## src/rtl/multi_word_add_pkg.sv

```systemverilog
// Shared FSM encoding for the multi-word add sequencer.
package multi_word_add_pkg;

  typedef enum logic [1:0] {
    S_IDLE  = 2'd0,
    S_RUN   = 2'd1,
    S_DRAIN = 2'd2
  } state_e;

  localparam logic [1:0] ST_IDLE  = 2'(S_IDLE);
  localparam logic [1:0] ST_RUN   = 2'(S_RUN);
  localparam logic [1:0] ST_DRAIN = 2'(S_DRAIN);

  // Word counter holds 0..nrOfWords without wrapping.
  function automatic int unsigned cnt_width(input int unsigned words);
    return $clog2(words) + 1;
  endfunction

endpackage

```

## src/rtl/multi_word_add_sequencer_if.sv

```systemverilog
// Operand/result valid-ready streams of the multi-word add sequencer.
interface multi_word_add_sequencer_if #(
  parameter int unsigned nrOfBits = 16
);
  logic                opValid;
  logic                opReady;
  logic [nrOfBits-1:0] opA;
  logic [nrOfBits-1:0] opB;
  logic                resValid;
  logic                resReady;
  logic [nrOfBits-1:0] result;

  modport master (
    output opValid, opA, opB, resReady,
    input  opReady, resValid, result
  );

  modport slave (
    input  opValid, opA, opB, resReady,
    output opReady, resValid, result
  );
endinterface

```

## src/rtl/Adder.sv

```systemverilog
// Word adder: sum = dataA + dataB + carryIn, widened to extendedBits.
module Adder #(
  parameter int unsigned nrOfBits     = 16,
  parameter int unsigned extendedBits = nrOfBits + 1
) (
  input  logic [nrOfBits-1:0]     dataA,
  input  logic [nrOfBits-1:0]     dataB,
  input  logic                    carryIn,
  output logic [extendedBits-1:0] sum
);
  assign sum = extendedBits'(dataA) + extendedBits'(dataB) + extendedBits'(carryIn);
endmodule

```

## src/rtl/multi_word_add_sequencer.sv

```systemverilog
// Adds two nrOfWords-word operands LS word first, one word per cycle.
// Optional subtract mode: define MULTI_WORD_ADD_SUB_EN.
module multi_word_add_sequencer
  import multi_word_add_pkg::*;
#(
  parameter int unsigned nrOfBits  = 16,
  parameter int unsigned nrOfWords = 4
) (
  input  logic                       clock,
  input  logic                       reset,
  input  logic                       start,
  input  logic                       carryIn,
`ifdef MULTI_WORD_ADD_SUB_EN
  input  logic                       sub,
`endif
  multi_word_add_sequencer_if.slave  bus,
  output logic                       carryOut,
  output logic                       busy,
  output logic                       done
);

  localparam int unsigned CW = cnt_width(nrOfWords);
  localparam int unsigned XW = nrOfBits + 1;

  logic [1:0]          state, state_nxt;
  logic                carry;
  logic [CW-1:0]       count;
  logic                res_valid;
  logic [nrOfBits-1:0] result_q;
  logic                ready;
  logic                op_xfer, res_xfer, last_word;
  logic                carry_init;
  logic [nrOfBits-1:0] opb_eff;
  logic [XW-1:0]       sum;

`ifdef MULTI_WORD_ADD_SUB_EN
  logic sub_q;
  // Subtract as A + ~B + !borrow.
  assign opb_eff    = sub_q ? ~bus.opB : bus.opB;
  assign carry_init = sub ? ~carryIn : carryIn;

  always_ff @(posedge clock) begin
    if (reset)
      sub_q <= 1'b0;
    else if (state == ST_IDLE && start)
      sub_q <= sub;
  end
`else
  assign opb_eff    = bus.opB;
  assign carry_init = carryIn;
`endif

  assign last_word = (count == CW'(nrOfWords - 1));
  assign op_xfer   = bus.opValid && ready;
  assign res_xfer  = res_valid && bus.resReady;

  assign bus.opReady  = ready;
  assign bus.resValid = res_valid;
  assign bus.result   = result_q;
  assign carryOut     = carry;

  Adder #(
    .nrOfBits     (nrOfBits),
    .extendedBits (XW)
  ) u_adder (
    .dataA   (bus.opA),
    .dataB   (opb_eff),
    .carryIn (carry),
    .sum     (sum)
  );

  always_ff @(posedge clock) begin
    if (reset)
      state <= ST_IDLE;
    else
      state <= state_nxt;
  end

  // Next state plus handshake decode; reset masks any transfer.
  always_comb begin
    state_nxt = state;
    ready     = 1'b0;
    done      = 1'b0;
    busy      = (state != ST_IDLE);
    case (state)
      ST_IDLE:  if (start) state_nxt = ST_RUN;
      ST_RUN: begin
        ready = !res_valid || bus.resReady;
        if (bus.opValid && ready && last_word) state_nxt = ST_DRAIN;
      end
      ST_DRAIN: begin
        if (res_valid && bus.resReady) begin
          state_nxt = ST_IDLE;
          done      = 1'b1;
        end
      end
      default:  state_nxt = ST_IDLE;
    endcase
    if (reset) begin
      ready = 1'b0;
      done  = 1'b0;
    end
  end

  always_ff @(posedge clock) begin
    if (reset) begin
      carry     <= 1'b0;
      count     <= '0;
      res_valid <= 1'b0;
      result_q  <= '0;
    end else begin
      if (state == ST_IDLE && start) begin
        carry <= carry_init;
        count <= '0;
      end
      if (op_xfer) begin
        {carry, result_q} <= sum;
        res_valid         <= 1'b1;
        count             <= count + CW'(1);
      end else if (res_xfer) begin
        res_valid <= 1'b0;
      end
    end
  end

endmodule

```

## src/flat_wrapper.sv

```systemverilog
// flat-port wrapper written by rule: the top's interface ports become plain ports
module multi_word_add_sequencer_flat import multi_word_add_pkg::*;
#(
  parameter int unsigned nrOfBits  = 16,
  parameter int unsigned nrOfWords = 4
)
  (clock, reset, start, carryIn, carryOut, busy, done, bus_opValid, bus_opA, bus_opB, bus_resReady, bus_opReady, bus_resValid, bus_result);
  multi_word_add_sequencer_if #(.nrOfBits(nrOfBits)) bus_i ();
  input  logic clock;
  input  logic reset;
  input  logic start;
  input  logic carryIn;
  output logic carryOut;
  output logic busy;
  output logic done;
  input wire logic [$bits(bus_i.opValid)-1:0] bus_opValid;
  input wire logic [$bits(bus_i.opA)-1:0] bus_opA;
  input wire logic [$bits(bus_i.opB)-1:0] bus_opB;
  input wire logic [$bits(bus_i.resReady)-1:0] bus_resReady;
  output wire logic [$bits(bus_i.opReady)-1:0] bus_opReady;
  output wire logic [$bits(bus_i.resValid)-1:0] bus_resValid;
  output wire logic [$bits(bus_i.result)-1:0] bus_result;
  assign bus_i.opValid = bus_opValid;
  assign bus_i.opA = bus_opA;
  assign bus_i.opB = bus_opB;
  assign bus_i.resReady = bus_resReady;
  assign bus_opReady = bus_i.opReady;
  assign bus_resValid = bus_i.resValid;
  assign bus_result = bus_i.result;
  multi_word_add_sequencer #(.nrOfBits(nrOfBits), .nrOfWords(nrOfWords)) u_core (.clock(clock), .reset(reset), .start(start), .carryIn(carryIn), .bus(bus_i), .carryOut(carryOut), .busy(busy), .done(done));
endmodule
```

## config.mk

```make
export PLATFORM = asap7
export DESIGN_NAME = multi_word_add_sequencer_flat
export DESIGN_NICKNAME = d
export VERILOG_FILES = /design/src/rtl/multi_word_add_pkg.sv /design/src/rtl/multi_word_add_sequencer_if.sv /design/src/rtl/Adder.sv /design/src/rtl/multi_word_add_sequencer.sv /design/src/flat_wrapper.sv
export SDC_FILE = /design/constraint.sdc
export NUM_CORES = 1
export LEC_CHECK = 0
export ABC_AREA = 0
export CAP_MARGIN = 5
export CORE_UTILIZATION = 35
export CORNER = TC
export CTS_CLUSTER_SIZE = 8
export DETAILED_ROUTE_END_ITERATION = 6
export DONT_BUFFER_PORTS = 1
export SYNTH_ARGS = -nofsm -noshare
export SYNTH_HDL_FRONTEND = slang
export SYNTH_SLANG_ARGS = --single-unit
```

## constraint.sdc

```tcl
# times in ps, capacitances in fF
create_clock -name clock -period 290 [get_ports clock]
set_input_delay 58 -clock clock [delete_from_list [all_inputs] [get_ports clock]]
set_output_delay 58 -clock clock [all_outputs]
set_load 5 [all_outputs]
```

==> results of run 1 <==
==> cells by family after synthesis <==
group	share of synthesized area [%]
flops	24.2
simple gates	23.8
compound gates	21.1
buf+inv	6.85
fa+ha+maj	7.64
xor+xnor	16.3
==> state kept, by name, summed over array words and instances, names as in the netlist <==
register	flops
u_core.carryOut	1
u_core.state	2
u_core.count	3
u_core.bus.resValid	1
u_core.bus.result	16
==> how the worst max path moves through the flow <==
| stage | start | endpoint | slack (ps) | cells after the start |
|---|---|---|---|---|
| detailed placement | u_core.carryOut$_SDFFE_PP0P_ | u_core.bus.result[10]$_SDFFE_PP0P_ | -41 | 11 |
| CTS | u_core.carryOut$_SDFFE_PP0P_ | u_core.bus.result[10]$_SDFFE_PP0P_ | -48 | 11 |
| finish | u_core.carryOut$_SDFFE_PP0P_ | u_core.bus.result[10]$_SDFFE_PP0P_ | -45 | 11 |
| global placement | u_core.carryOut$_SDFFE_PP0P_ | u_core.bus.result[10]$_SDFFE_PP0P_ | -38 | 11 |
| global route | u_core.carryOut$_SDFFE_PP0P_ | u_core.bus.result[10]$_SDFFE_PP0P_ | -57 | 11 |
| floorplan | u_core.carryOut$_SDFFE_PP0P_ | u_core.bus.result[10]$_SDFFE_PP0P_ | -47 | 11 |
==> metrics by stage <==
| stage | hold slack, ps | TNS, ps | area (um^2) | std cells | total power, mW |
|---|---|---|---|---|---|
| global placement | 57.4 | -188 | 29.8 | 289 | 0.209 |
| global route | 0.983 | -383 | 30.7 | 299 | 0.273 |
| detailed placement | 57.1 | -209 | 29.8 | 289 | 0.209 |
| CTS | 2.93 | -295 | 30.5 | 296 | 0.264 |
| floorplan | 61.3 | -229 | 27.7 | 221 | 0.200 |
| finish | 3.15 | -257 | 30.7 | 299 | 0.264 |
==> cells in the final DEF, fill, tap and decap left out, types with 5 or more instances in the layout <==
cell,count
BUFx3,15
AND3x1,7
OA21x2,7
XNOR2x2,12
NOR2x1,7
AO21x1,8
OA211x2,5
DFFHQNx1,23
XOR2x2,14
NAND2x1,6
AND2x2,21
OAI21x1,13
INVx1,25
MAJx2,13
OR3x1,18
==> final cells by class <==
class | instances | area [um^2]
fill | 418 | 45.8
multi-input combinational | 165 | 19.1
sequential | 23 | 6.71
tap | 64 | 1.87
timing repair buffer | 16 | 1.39
inverter | 27 | 1.25
clock buffer | 4 | 0.423
==> worst max-delay path: cells and delay by family, from the launching register on <==
family / cells / cell delay, ps
flops: 1 / 66
compound gates: 3 / 70
buf+inv: 3 / 51
xor+xnor: 1 / 28
fa+ha+maj: 4 / 103
==> power by group <==
part / internal (mW) / total, mW / switching (mW)
combinational: 0.0549 / 0.103 / 0.0484
sequential: 0.101 / 0.104 / 0.00315
clock: 0.0252 / 0.0561 / 0.0309
total: 0.181 / 0.264 / 0.0825
==> timing repair <==
action / CTS / global route
gates resized for setup: 1 / 2
setup buffers: 2 / 4
hold endpoints to repair: 2 / 0
gates cloned: 0 / 0
pin swaps: 8 / 9
setup endpoints to repair: 8 / 14
hold buffers: 1 / 0
==> per-layer routing <==
metal | GRT usage, % | part of all wire (%) | vias to the layer above
M7 | 0 | 0 | -
M6 | 0 | 0 | 0
M5 | 2.88 | 7.0 | 0
M4 | 2.81 | 12 | 38
M3 | 11.1 | 45 | 117
M2 | 11.7 | 37 | 998
M1 | - | - | 770
==> reports/metrics.cfg, run 1 <==
[run_status]
outcome=complete, but fails checks
violations=setup timing

[logic_synthesis]
yosysSeqAreaShare_pct=24.2
avgSynthCellArea_um2=0.125
synth_area_leaders=DFFHQNx1 (24%), XOR2x2 (8.1%), XNOR2x2 (7.0%)
synthTopCellsByCount=INVx1 (26), DFFHQNx1 (23), AND2x2 (21)
synth.most_common_cell=INVx1
netlist_instances=221
synth_cell_type_count=35
yosysTopAreaCellShare_pct=24.2
netlist_area_um2=27.7
ys_async_sr_fraction_pct=0
synth_seq_cells=23
synth_flop_cell=DFFHQNx1
yosysTopAreaCell=DFFHQNx1
ys_warn_count=1
syn-num-nets=261

[flow_run]
drv_cap=0

[global_routing]
first_global_vias=1838
grt_max_degree=18
grt_pass1_wl_um=883
grt_overflow=0
track_usage_pct=5.82

[timing]
rsz0062_at_grt=true
fin_crit_sh_pct=116
layout_setup_ws_ps=-45.2
hold_viol=0
max-slew-margin-rel_pct=80.9
fin_worst_skew_ps=5.61
slew_violations=0
max_freq_mhz=2980
period_minus_slack_ps=335
setup_viol_count_final=11
tightest_slew_ps=61.0

[drt]
m3_length_um=248
avgViaCountPerCell=6.43
routed_wl_um=556
m4WireLength_um=64
wl_m2_um=204
drc=0
wl_per_cell_um=1.86
drt_pass1_iterations=3
vias=1923
ant_nets=0
dr.first_iter.drc_count=27

[power_and_ir_drop]
leakagePower_nw=25.7
p_per_area_mw_per_mm2=8580
vdd_drop_max_mv=1.69

[placement]
io_buffers=0
place_ws_ps=-41.2
gp_congestion=0.529
dp_hpwl_um=463

[worst_setup_path]
reg2reg_setup_slack_ps=-45
worstPathRequired_ps=325
critical_path_class=flip-flop to flip-flop
path_max_fanout=4
max_stage_delay_ps=66
start_kind=flip-flop
slowest_stage=DFFHQNx1
timing.rr.start=u_core.carryOut$_SDFFE_PP0P_
cp.arrival_ps=370
reg2reg_depth=11
path_cells=INVx2 > FAx1 > INVx1 > FAx1 > INVx1 > MAJx2 > MAJx2 > OA21x2 > AO21x2 > XNOR2x2 > OAI21x1
critPathCaptureType=flip-flop
worstReg2RegEnd=u_core.bus.result[10]$_SDFFE_PP0P_

[die]
core-area_um2=76.5
dieArea_um2=119
num_io_pins=59
start_util_pct=36.2
num_rows=32
fp.dieW_um=10.9
die_h_um=10.9

[clock_tree]
clock_latency_ps=51
clock_path_buffers=2
cts_tree=built
cts-root-buf=BUFx2
numCtsBuffers=3
cts.reportedPaths.clkPinSlew_ps=44
cts_htree_levels=1
cts_sinks=23

[worst_hold_path]
min_path_cells=1
hold_path_class=primary input to flip-flop
min-delay-start=bus_opValid
min_to=u_core.bus.resValid$_SDFFE_PP0P_

[final_layout]
postLayoutCoreUtil_pct=40.2
nets=276
num_antenna_cells=0
drive_gt1_share_pct=46.0
area_growth_pct=11.1

(Power assumes the default switching activity.)
==> run 2, diff against run 1 <==
Settings changed: CORE_ASPECT_RATIO from default to 0.7.
==> reports/metrics.cfg, run 2 (synthesis results as in run 1) <==
[run_status]
outcome=complete, but fails checks
violations=setup timing

[drt]
routed_wl_um=565  ; +1.6%
vias=1969  ; +2.4%
wl_per_cell_um=1.96  ; +5.5%
drc=0  ; unchanged
avgViaCountPerCell=6.84  ; +6.3%
dr.first_iter.drc_count=61  ; +130%
ant_nets=0  ; unchanged
drt_pass1_iterations=2  ; -1

[placement]
gp_congestion=0.507  ; -4.1%
placed_area_um2=29.4  ; -1.3%
dp_hpwl_um=459  ; -1.0%
io_buffers=0  ; unchanged
place_ws_ps=-39.7  ; +1.52 ps

[final_layout]
multi_input_area_um2=19.1  ; about the same
regArea_um2=6.71  ; unchanged
final_area_um2=30.2  ; -1.7%
mostFrequentLayoutCells=INVx1 (25), DFFHQNx1 (23), AND2x2 (21), OR3x1 (18)
final_common_cell=INVx1
nets=275  ; -0.36%
largest_reg_flops=16  ; unchanged
drive_gt1_share_pct=45.3  ; -0.66 points
postLayoutCoreUtil_pct=39.2  ; -1.0 points
num_antenna_cells=0  ; unchanged
nFillCells=376  ; -10%
area_growth_pct=9.22

[worst_setup_path]
critPathCaptureType=flip-flop
path_cells=INVx2 > FAx1 > INVx1 > FAx1 > INVx1 > MAJx2 > MAJx2 > OA21x2 > AO21x2 > XNOR2x2 > OAI21x1
cp.arrival_ps=365  ; -6 ps
crit_family=adder cells
worstPathRequired_ps=325  ; about the same
cp_num_buf_inv=3  ; unchanged
start_kind=flip-flop
path_max_fanout=4  ; unchanged
critical_path_class=flip-flop to flip-flop
max_stage_delay_ps=65  ; about the same
slowest_stage=DFFHQNx1

[power_and_ir_drop]
power_mw=0.250  ; -5.4%
leakagePower_nw=25.3  ; -1.5%
p_per_area_mw_per_mm2=8260  ; -3.7%
vdd_drop_max_mv=2.74  ; +62%

[global_routing]
track_usage_pct=5.74  ; -0.072 points
grt_max_degree=18  ; unchanged
grt_pass1_wl_um=886  ; +0.34%
grt_overflow=0  ; unchanged
first_global_vias=1812  ; -1.4%

[timing]
fin_crit_sh_pct=114  ; -1.8 points
slew_violations=0  ; unchanged
rsz0062_at_grt=true
hold_viol=0  ; unchanged
layout_setup_ws_ps=-39.9  ; +5.35 ps
fin_worst_skew_ps=3.86  ; -1.75 ps
max-slew-margin-rel_pct=80.4  ; -0.58 points
period_minus_slack_ps=330  ; -5.35 ps
max_freq_mhz=3030  ; +1.6%
tightest_slew_ps=62.8  ; +1.85 ps
setup_viol_count_final=6  ; -5

[die]
start_util_pct=35.9  ; -0.30 points
num_io_pins=59  ; unchanged
num_rows=27  ; -16%
die_h_um=9.44  ; -13%
dieArea_um2=119  ; +0.48%
core-area_um2=77.2  ; +0.84%
fp.dieW_um=12.6  ; +16%

[worst_hold_path]
hold_path_class=primary input to flip-flop

[clock_tree]
cts_sinks=23  ; unchanged
clock_path_buffers=2  ; unchanged
cts_htree_levels=1  ; unchanged
clock_latency_ps=49  ; -2 ps
cts-root-buf=BUFx2
cts.reportedPaths.clkPinSlew_ps=40  ; -5 ps
numCtsBuffers=3  ; unchanged
cts_tree=built

[flow_run]
drv_cap=0  ; unchanged

## run 2: cell count changes in the layout (fill, tap and decap cells not counted)
cell    before  now
AO21x2       2    1
AO21x1       8    9
BUFx3       15   14
BUFx10       1    0
BUFx2        4    5
## run 2: repair_timing
item,in CTS,in global routing
gates cloned,0,0
hold buffers,1,0
gates resized for setup,1,1
pin swaps,3,2
setup endpoints to repair,7,10
setup buffers,3,2
endpoints found under the hold margin,2,0
## run 2: report_power, final
part | leakage [nW] | total [mW] | switching (mW) | internal, mW
logic | 19.9 | 0.102 | 0.0483 | 0.0541
registers | 5.10 | 0.104 | 0.00315 | 0.101
clock network | 0.273 | 0.0427 | 0.0286 | 0.0141
## run 2: metrics by stage
step	cells	hold WS, ps	setup TNS [ps]
after floorplan	221	61.3	-229
after global placement	278	58.6	-166
after detailed placement	278	57.7	-179
after CTS	286	4.38	-201
after global routing	288	1.67	-295
final	288	4.92	-195
## run 2: cell type report
| class | count | area share [%] |
|---|---|---|
| repair buffers | 15 | 4.29 |
| well taps | 54 | 5.21 |
| clock buffers | 4 | 0.965 |
| flip-flops and latches | 23 | 22.2 |
| multi-input cells | 165 | 63.2 |
| inverters | 27 | 4.15 |
## run 2: path summary, 6_finish.rpt
| check | startpoint | endpoint | slack, ps | depth (start not counted) |
|---|---|---|---|---|
| max reg2reg | u_core.carryOut$_SDFFE_PP0P_ | u_core.bus.result[10]$_SDFFE_PP0P_ | -40 | 11 |
| min | bus_opValid | u_core.bus.resValid$_SDFFE_PP0P_ | 5 | 1 |
| max | u_core.carryOut$_SDFFE_PP0P_ | u_core.bus.result[10]$_SDFFE_PP0P_ | -40 | 11 |
| min reg2reg | u_core.bus.result[12]$_SDFFE_PP0P_ | u_core.bus.result[12]$_SDFFE_PP0P_ | 61 | 2 |
## run 2: per-layer routing
metal	track usage, %	wire length (um)	vias up
M1	-	-	769
M2	13.5	241	1048
M3	9.20	216	119
M4	3.98	74	33
M5	1.53	33	0
M6	0	0	0
M7	0	0	-
==> run 3, diff against run 2 <==
Settings changed: CORE_UTILIZATION 35 to 30.
==> reports/metrics.cfg, run 3 (synthesis results as in run 1) <==
[run_status]
outcome=complete, but fails checks
violations=setup timing

[die]
fp.dieW_um=13.5  ; +6.7%
die_h_um=10.0  ; +6.3%
start_util_pct=30.9  ; -5.0 points
core-area_um2=89.6  ; +16%
dieArea_um2=135  ; +13%
num_io_pins=59  ; unchanged
num_rows=29  ; +7.4%

[worst_hold_path]
hold_path_class=primary input to flip-flop
min-delay-start=bus_opValid
min_to=u_core.bus.resValid$_SDFFE_PP0P_
min_path_cells=1  ; unchanged

[final_layout]
mostFrequentLayoutCells=INVx1 (25), DFFHQNx1 (23), AND2x2 (21), OR3x1 (18)
final_common_cell=INVx1
nets=275  ; unchanged
final_area_um2=30.6  ; +1.2%
multi_input_area_um2=19.1  ; about the same
nFillCells=444  ; +18%
regArea_um2=6.71  ; unchanged
layout.cells.non_filler=292  ; +1.4%
num_antenna_cells=0  ; unchanged
area_growth_pct=10.5
largest_reg_flops=16  ; unchanged
drive_gt1_share_pct=45.7  ; +0.43 points

[timing]
layout_setup_ws_ps=-47.5  ; -7.61 ps
max_freq_mhz=2960  ; -2.3%
fin_crit_sh_pct=116  ; +2.6 points
max-slew-margin-rel_pct=80.4  ; about the same
tightest_slew_ps=62.6  ; -0.251 ps
fin_worst_skew_ps=2.10  ; -1.76 ps
period_minus_slack_ps=338  ; +7.61 ps
fin_tns_setup_ps=-248  ; -52.7 ps
rsz0062_at_grt=true
hold_viol=0  ; unchanged
setup_viol_count_final=7  ; +1
slew_violations=0  ; unchanged

[placement]
dp_hpwl_um=479  ; +4.3%
placed_area_um2=29.5  ; +0.40%
io_buffers=0  ; unchanged
dp_cells=282  ; +1.4%
gp_congestion=0.522  ; +3.0%

[drt]
avgViaCountPerCell=6.70  ; -2.1%
wl_per_cell_um=1.99  ; +1.4%
dr.first_iter.drc_count=24  ; -61%
ant_nets=0  ; unchanged
drc=0  ; unchanged
drt_pass1_iterations=3  ; +1
routed_wl_um=581  ; +2.8%
vias=1955  ; -0.71%

[power_and_ir_drop]
vdd_drop_max_mv=1.72  ; -37%
power_mw=0.270  ; +8.3%
leakagePower_nw=25.7  ; +1.4%
p_per_area_mw_per_mm2=8850  ; +7.1%

[worst_setup_path]
worstPathRequired_ps=343  ; +18 ps
path_max_fanout=4  ; unchanged
reg2reg_setup_slack_ps=-48  ; -8 ps
timing.rr.start=u_core.carryOut$_SDFFE_PP0P_
critical_path_class=flip-flop to flip-flop
cp.arrival_ps=390  ; +25 ps
reg2reg_depth=11  ; unchanged
worstReg2RegEnd=u_core.carryOut$_SDFFE_PP0P_
start_kind=flip-flop
critPathCaptureType=flip-flop

[clock_tree]
numCtsBuffers=3  ; unchanged
cts.reportedPaths.clkPinSlew_ps=25  ; -14 ps
cts_htree_levels=1  ; unchanged
cts_tree=built
cts_sinks=23  ; unchanged
clock_path_buffers=2  ; unchanged
cts-root-buf=BUFx4
clock_latency_ps=53  ; +4 ps

[global_routing]
grt_pass1_wl_um=908  ; +2.5%
first_global_vias=1860  ; +2.6%
grt_overflow=0  ; unchanged
grt_max_degree=18  ; unchanged
track_usage_pct=5.35  ; -0.40 points

[flow_run]
drv_cap=0  ; unchanged

-- run 3: worst max path at each step --
stage | startpoint | endpoint | slack (ps) | cells past startpoint
CTS | u_core.carryOut$_SDFFE_PP0P_ | u_core.carryOut$_SDFFE_PP0P_ | -48 | 11
finish | u_core.carryOut$_SDFFE_PP0P_ | u_core.carryOut$_SDFFE_PP0P_ | -48 | 11
global route | u_core.carryOut$_SDFFE_PP0P_ | u_core.bus.result[10]$_SDFFE_PP0P_ | -60 | 11
global placement | u_core.carryOut$_SDFFE_PP0P_ | u_core.bus.result[10]$_SDFFE_PP0P_ | -42 | 11
floorplan | u_core.carryOut$_SDFFE_PP0P_ | u_core.bus.result[10]$_SDFFE_PP0P_ | -47 | 11
detailed placement | u_core.carryOut$_SDFFE_PP0P_ | u_core.bus.result[10]$_SDFFE_PP0P_ | -50 | 11
-- run 3: through the flow --
step | util [%] | setup slack [ps] | hold slack, ps
4_1_cts | 34.2 | -47.7 | 5.81
3_3_place_gp | 32.9 | -42.3 | 57.1
2_1_floorplan | - | -47.5 | 61.3
6_report | 34.1 | -47.5 | 5.96
5_1_grt | 34.1 | -59.8 | 4.03
3_5_place_dp | 32.9 | -50.3 | 57.6
-- run 3: repair_timing --
item	4_1_cts	5_1_grt
endpoints found under the setup margin	8	12
endpoints found under the hold margin	2	0
resized for setup	1	2
hold buffers	1	0
pin swaps	5	10
setup buffers	7	3
-- run 3: per-layer routing --
layer	vias up	global-route usage, %	wire length (um)
M3	120	9.56	237
M1	770	-	-
M7	-	0	0
M5	0	1.39	32
M2	1032	12.1	244
M4	33	3.18	66
M6	0	0	0
-- run 3: power breakdown --
part	switching, mW	leakage, nW	internal, mW	total, mW
Clock	0.0291	0.665	0.0332	0.0623
Sequential	0.00326	5.10	0.102	0.105
Combinational	0.0487	19.9	0.0545	0.103
Total	0.0811	25.7	0.189	0.270
-- run 3: area by class of cell --
type,instances,share of cell area [%]
flip-flops and latches,23,21.9
well taps,58,5.53
inverters,27,4.10
repair buffers,15,4.24
clock buffers,4,1.67
multi-input cells,165,62.5
-- run 3: critical path: stages (launching register included) --
cell and delay (ps):
DFFHQNx1 61, INVx2 13, FAx1 28, INVx1 22
FAx1 25, INVx1 17, MAJx2 29, MAJx2 29
OA21x2 29, AO21x1 26, AND5x1 23, OR3x2 32
